[src/rtl/iiitb_elc_dispatch.sv]
// ----------------------------------------------------------------------------
// iiitb_elc_dispatch
//
// Purpose: elevator call dispatcher for an 8-floor shaft. It latches floor
// calls, picks the next target with a SCAN (elevator) policy, and issues one
// one-hot request at a time to the elevator controller. After each arrival it
// holds in DWELL for DWELL_CYCLES cycles.
//
// Ports:
//   clk            in   single clock, all state updates on posedge
//   reset          in   asynchronous, active-low reset
//   call_buttons   in   [7:0] floor-call presses, multi-hot, any pulse width
//   current_floor  in   [7:0] one-hot cabin position
//   complete       in   controller reports arrival at the requested floor
//   door_alert     in   alert flag; freezes the FSM while high
//   weight_alert   in   alert flag; freezes the FSM while high
//   request_floor  out  [7:0] one-hot target floor
//   req_valid      out  request_floor holds a live target
//   pending        out  [7:0] latched, unserved calls
//   sweep_up       out  current sweep direction (1 = up)
//   busy           out  FSM is not idle
//   fault          out  sticky watchdog flag
//
// Optional feature: define ELC_DISPATCH_TIMEOUT_EN to build the WAIT_DONE
// watchdog (limit TIMEOUT_CYCLES). Without it fault is constant 0 and the
// FSM waits for completion indefinitely.
// ----------------------------------------------------------------------------
module iiitb_elc_dispatch #(
    parameter int DWELL_CYCLES   = 8,
    parameter int TIMEOUT_CYCLES = 4096
) (
    input  logic       clk,
    input  logic       reset,
    input  logic [7:0] call_buttons,
    input  logic [7:0] current_floor,
    input  logic       complete,
    input  logic       door_alert,
    input  logic       weight_alert,
    output logic [7:0] request_floor,
    output logic       req_valid,
    output logic [7:0] pending,
    output logic       sweep_up,
    output logic       busy,
    output logic       fault
);

    typedef enum logic [2:0] {
        S_IDLE, S_SELECT, S_ISSUE, S_WAIT_DONE, S_DWELL
    } state_t;

    localparam int DW_W = (DWELL_CYCLES > 1) ? $clog2(DWELL_CYCLES) : 1;

    state_t            state_q;
    logic [7:0]        pending_q, pending_d;
    logic [7:0]        target_q;
    logic [7:0]        request_floor_q;
    logic              req_valid_q;
    logic              sweep_up_q;
    logic [DW_W-1:0]   dwell_cnt_q;
    logic [7:0]        served_mask;

    logic              hold;
    logic              floor_ok;
    logic              arrived;
    logic [7:0]        above_mask, below_mask;
    logic [7:0]        up_cand, dn_cand;
    logic [7:0]        pick;
    logic              pick_found, pick_toggle;

`ifdef ELC_DISPATCH_TIMEOUT_EN
    localparam int WD_W = (TIMEOUT_CYCLES > 1) ? $clog2(TIMEOUT_CYCLES) : 1;
    logic [WD_W-1:0]   wd_cnt_q;
    logic              fault_q;
    logic              wd_hit;
    assign wd_hit = (wd_cnt_q == WD_W'(TIMEOUT_CYCLES - 1));
    assign fault  = fault_q;
`else
    assign fault  = 1'b0;
`endif

    // Isolate the lowest / highest set bit of a floor vector.
    function automatic logic [7:0] lsb_only(input logic [7:0] x);
        return x & (~x + 8'd1);
    endfunction

    function automatic logic [7:0] msb_only(input logic [7:0] x);
        logic [7:0] r;
        r = '0;
        for (int i = 0; i < 8; i++) begin
            if (x[i]) r = 8'd1 << i;    // later (higher) bits overwrite
        end
        return r;
    endfunction

    // Floors strictly above / below the cabin, derived from the one-hot position.
    for (genvar gi = 0; gi < 8; gi++) begin : g_mask
        if (gi == 0) begin : g_lo
            assign above_mask[gi] = 1'b0;
        end else begin : g_lo
            assign above_mask[gi] = |current_floor[gi-1:0];
        end
        if (gi == 7) begin : g_hi
            assign below_mask[gi] = 1'b0;
        end else begin : g_hi
            assign below_mask[gi] = |current_floor[7:gi+1];
        end
    end

    assign hold     = door_alert | weight_alert;
    assign floor_ok = $onehot(current_floor);
    assign arrived  = complete && (current_floor == request_floor_q);
    assign up_cand  = pending_q & above_mask;
    assign dn_cand  = pending_q & below_mask;

    // SCAN choice: keep going in the sweep direction; reverse only when the
    // sweep direction has nothing left.
    always_comb begin
        pick        = '0;
        pick_found  = 1'b0;
        pick_toggle = 1'b0;
        if (sweep_up_q) begin
            if (|up_cand) begin
                pick = lsb_only(up_cand);  pick_found = 1'b1;
            end else if (|dn_cand) begin
                pick = msb_only(dn_cand);  pick_found = 1'b1;  pick_toggle = 1'b1;
            end
        end else begin
            if (|dn_cand) begin
                pick = msb_only(dn_cand);  pick_found = 1'b1;
            end else if (|up_cand) begin
                pick = lsb_only(up_cand);  pick_found = 1'b1;  pick_toggle = 1'b1;
            end
        end
    end

    // Floor whose call is retired this cycle; the clear beats a same-cycle press.
    always_comb begin
        served_mask = '0;
        if (!hold) begin
            case (state_q)
                S_IDLE:
                    if ((|pending_q) && floor_ok && (pending_q == current_floor))
                        served_mask = current_floor;
                S_SELECT:
                    // Nothing beyond in either direction: the only call left
                    // is the floor the cabin already stands at.
                    if (floor_ok && !pick_found)
                        served_mask = pending_q & current_floor;
                S_WAIT_DONE:
                    if (arrived)
                        served_mask = request_floor_q;
`ifdef ELC_DISPATCH_TIMEOUT_EN
                    else if (wd_hit)
                        served_mask = request_floor_q;
`endif
                default: served_mask = '0;
            endcase
        end
    end

    assign pending_d = (pending_q | call_buttons) & ~served_mask;

    always_ff @(posedge clk or negedge reset) begin
        if (!reset) begin
            state_q         <= S_IDLE;
            pending_q       <= '0;
            target_q        <= '0;
            request_floor_q <= '0;
            req_valid_q     <= 1'b0;
            sweep_up_q      <= 1'b1;
            dwell_cnt_q     <= '0;
`ifdef ELC_DISPATCH_TIMEOUT_EN
            wd_cnt_q        <= '0;
            fault_q         <= 1'b0;
`endif
        end else begin
            pending_q <= pending_d;
            if (!hold) begin
                case (state_q)
                    S_IDLE: begin
                        if (|pending_q) begin
                            if (|served_mask) begin
                                state_q     <= S_DWELL;
                                dwell_cnt_q <= '0;
                            end else begin
                                state_q <= S_SELECT;
                            end
                        end
                    end
                    S_SELECT: begin
                        if (floor_ok) begin
                            if (pick_found) begin
                                target_q <= pick;
                                if (pick_toggle) sweep_up_q <= ~sweep_up_q;
                                state_q  <= S_ISSUE;
                            end else if (|served_mask) begin
                                state_q     <= S_DWELL;
                                dwell_cnt_q <= '0;
                            end else begin
                                state_q <= S_IDLE;
                            end
                        end
                    end
                    S_ISSUE: begin
                        if (floor_ok) begin
                            request_floor_q <= target_q;
                            req_valid_q     <= 1'b1;
                            state_q         <= S_WAIT_DONE;
`ifdef ELC_DISPATCH_TIMEOUT_EN
                            wd_cnt_q        <= '0;
`endif
                        end
                    end
                    S_WAIT_DONE: begin
                        if (arrived) begin
                            req_valid_q <= 1'b0;
                            state_q     <= S_DWELL;
                            dwell_cnt_q <= '0;
                        end
`ifdef ELC_DISPATCH_TIMEOUT_EN
                        else if (wd_hit) begin
                            fault_q     <= 1'b1;
                            req_valid_q <= 1'b0;
                            wd_cnt_q    <= '0;
                            state_q     <= S_SELECT;
                        end else begin
                            wd_cnt_q <= wd_cnt_q + 1'b1;
                        end
`endif
                    end
                    S_DWELL: begin
                        if (dwell_cnt_q == DW_W'(DWELL_CYCLES - 1)) begin
                            dwell_cnt_q <= '0;
                            state_q     <= (|pending_d) ? S_SELECT : S_IDLE;
                        end else begin
                            dwell_cnt_q <= dwell_cnt_q + 1'b1;
                        end
                    end
                    default: state_q <= S_IDLE;
                endcase
            end
        end
    end

    assign request_floor = request_floor_q;
    assign req_valid     = req_valid_q;
    assign pending       = pending_q;
    assign sweep_up      = sweep_up_q;
    assign busy          = (state_q != S_IDLE);

endmodule
[config.mk]
export PLATFORM = ihp-sg13g2
export DESIGN_NAME = iiitb_elc_dispatch
export DESIGN_NICKNAME = d
export VERILOG_FILES = /design/src/rtl/iiitb_elc_dispatch.sv
export SDC_FILE = /design/constraint.sdc
export NUM_CORES = 1
export LEC_CHECK = 0
export BUFFER_PORTS_ARGS = -buffer_cell sg13g2_buf_4
export CAP_MARGIN = 20
export CORE_MARGIN = 20
export CORE_UTILIZATION = 60
export CTS_BUF_LIST = sg13g2_buf_8
export DETAILED_ROUTE_END_ITERATION = 8
export PLACE_DENSITY = 0.85
export SLEW_MARGIN = 10
export SYNTH_ARGS = -nofsm -noshare
export SYNTH_HDL_FRONTEND = slang
export SYNTH_SLANG_ARGS = --single-unit
[constraint.sdc]
create_clock -name clk -period 5.24 [get_ports clk]
set_clock_uncertainty 0.05 [all_clocks]
set_input_delay 0.524 -clock clk [delete_from_list [all_inputs] [get_ports clk]]
set_output_delay 0.524 -clock clk [all_outputs]
set_load 0.01 [all_outputs]
==> metrics.txt <==
outcome=completed; first drt pass iteration count=4; fillcell total=301; post-synthesis area per instance=14.64 um^2; Initial DRC Count=135; I/O Pins=41; TritonCTS clock tree=done; Yosys reg bits=32; Critical Path AT=2.55 ns; GP Congestion=0.5173; maximum clock rate=393.6 MHz; sequential share of the synthesized area=38.66%; CTS Hold Bufs=0; synth cell count leaders=dfrbpq_1, nor2_1, nand2_1; layout cell share with drive strength beyond 1=16.26%; P&R area growth vs syn=17.90%; synth top area cells=dfrbpq_1, mux2_1, nor2_1; number of vias per cell=6.660; Reg power frac=53.3%; Yosys Warn Count=1; fin area=4781 um^2; WL/cell=27.71 um; Initial Util=62.61%; crit path kind=input pin to flip-flop; HPWL after DPL=7144 um; Via Count=2171; clk root buf=buf_8; flop-to-flop setup slack=3.07 ns; Final setup viols=0; Post-Syn Nets=298; max-fanout violation count=0; area fraction of the dominant cell type after synthesis=38.66%; Comb power frac=18.4%; Worst R2R Start=pending[6]; antenna violations before repair=0; setup TNS=0 ns; final core occ=73.81%; vias in the first global route=2200; Startpoint Class=input pin; Fin. Hold Viols=0; Int Power=0.0005321 W; Post-CTS Setup Bufs=0; row count=21; CP Max Fanout=8; Metal2 WL=4575 um; clock power share=28.3%; Metal4 routed WL=455 um; PortBufs=39; top-count cell post-synth=dfrbpq_1; R2R Path End=target_q[7]; first-pass GRT wire length=14170 um; WL Metal3=3986 um; CTS H-tree depth=3; RSZ-0062 raised after global routing=no; Slew headroom=81.55%; clock network latency to the later pin of the worst-skew pair=0.17 ns; Num Clock Sinks=32; ant diodes=0; reg2reg path depth=10; clock-pin slew on the worst setup and hold paths=0.02 ns; sw frac=21.91%; Longest Clk Path Bufs=2; cells along the critical path=buf_4, buf_1, or3_1, a221oi_1, o21ai_1, nor2_1, inv_1, o21ai_1, or2_1, buf_1, nor4_1, a21o_1; Core ar.=6477 um^2; crit path to=target_q[7]; Synth Cell Area=4055 um^2; CP Data Required Time=5.25 ns; Power per Cell Area=142.5 nW/um^2; max cap viols=0; Worst VDD drop=3071 uV; Worst Tran Pin Value=0.4626 ns; DIE WIDTH=122.2 um; Final nets=349; Primary FF master, synth=dfrbpq_1; critical path's largest stage delay=0.24 ns; full die area=14940 um^2; total track usage=8.840%; synth unique cells=33; Critical Path Source=current_floor[6]; Mapped Cells=277; fin crit share=48.49%; grt total ovfl=0; Setup crit end kind=flip-flop; DR DRC count=0; post-CTS sizing=0; die span in y=122.2 um; Area after DPL=4569 um^2; CP max-delay cell=a221oi_1; Final Slew Violations=0; largest area contributor in the netlist=dfrbpq_1; tap cell count=0; final wirelength=9035 um; Final min period=2.541 ns; Psw=0.0001493 W; HP Class=flip-flop to flip-flop; Routed Antenna Nets=0; CTS Buf Count=9; leak pwr=135.8 nW; largest net degree at the start of global routing=9
[cells by family (layout without fill, tap and decap cells)]
| logic type | after synthesis | count (layout) | share of synthesized area [%] |
|---|---|---|---|
| AOI/OAI and AO/OA | 55 | 55 | 14.31 |
| muxes | 15 | 15 | 6.712 |
| xor gates and xnor gates | 10 | 10 | 3.580 |
| and+or+nand+nor | 132 | 132 | 30.20 |
| DFF | 32 | 32 | 38.66 |
| buffers and inverters | 32 | 81 | 6.354 |
| other | 1 | 1 | 0.1790 |
[routing by layer]
metal / GRT usage [%] / part of all wire, % / vias up
Metal1: - / - / 1097
Metal2: 22.15 / 51 / 993
Metal3: 14.03 / 44 / 75
Metal4: 0.1629 / 5.0 / 6
Metal5: 0 / 0.19 / -
[state kept, by name, summed over array words and instances, names as in the netlist]
register,count
dwell_cnt_q,3
pending,8
req_valid,1
request_floor,8
state_q,3
sweep_up,1
target_q,8
[layout by cell type, fill, tap and decap left out, drive strengths merged, types with 10 or more instances in the layout]
cell type,count
nand3,12
a21oi,12
mux2,15
buf,62
nor2,30
inv,19
o21ai,23
dfrbpq,32
and2,10
nand2,28
nor3,11
[worst min path at each step]
stage	from	end	depth (start not counted)
finish	target_q[2]	target_q[2]	2
CTS	target_q[4]	target_q[4]	2
detailed placement	target_q[4]	target_q[4]	2
global placement	target_q[4]	target_q[4]	2
global route	target_q[4]	target_q[4]	2
floorplan	target_q[6]	target_q[6]	2
[power by group through the flow]
| stage | sequential [W] | clock, W | combinational [W] |
|---|---|---|---|
| 2_1_floorplan | 0.000364 | 0 | 0.0000815 |
| 3_3_place_gp | 0.000364 | 0 | 0.000119 |
| 3_5_place_dp | 0.000365 | 0 | 0.000120 |
| 4_1_cts | 0.000363 | 0.000195 | 0.000124 |
| 5_1_grt | 0.000364 | 0.000204 | 0.000137 |
| 6_report | 0.000363 | 0.000193 | 0.000126 |
[area by class of cell]
class	instances	area (um^2)	area share [%]
Sequential cell	32	1568	32.79
Multi-Input combinational cell	212	2223	46.49
Tie cell	1	7.258	0.1518
Inverter	19	103.4	2.163
Clock buffer	9	212.3	4.440
Timing Repair Buffer	53	667.7	13.97
[stage by stage]
step | setup WS (ns) | instances | hold slack [ns] | power (W)
detailed placement | 2.597 | 317 | 0.2339 | 0.0004853
global route | 2.568 | 326 | 0.2715 | 0.0007051
CTS | 2.764 | 326 | 0.2513 | 0.0006814
floorplan | 3.130 | 277 | 0.2124 | 0.0004456
finish | 2.699 | 326 | 0.2577 | 0.0006815
global placement | 2.608 | 317 | 0.2243 | 0.0004835
[worst max-delay path: cells and delay by family]
family,cells,cell delay [ns]
simple gates,4,0.76
compound gates,4,0.72
buf+inv,4,0.54
Power figures use the tool's default switching activity.
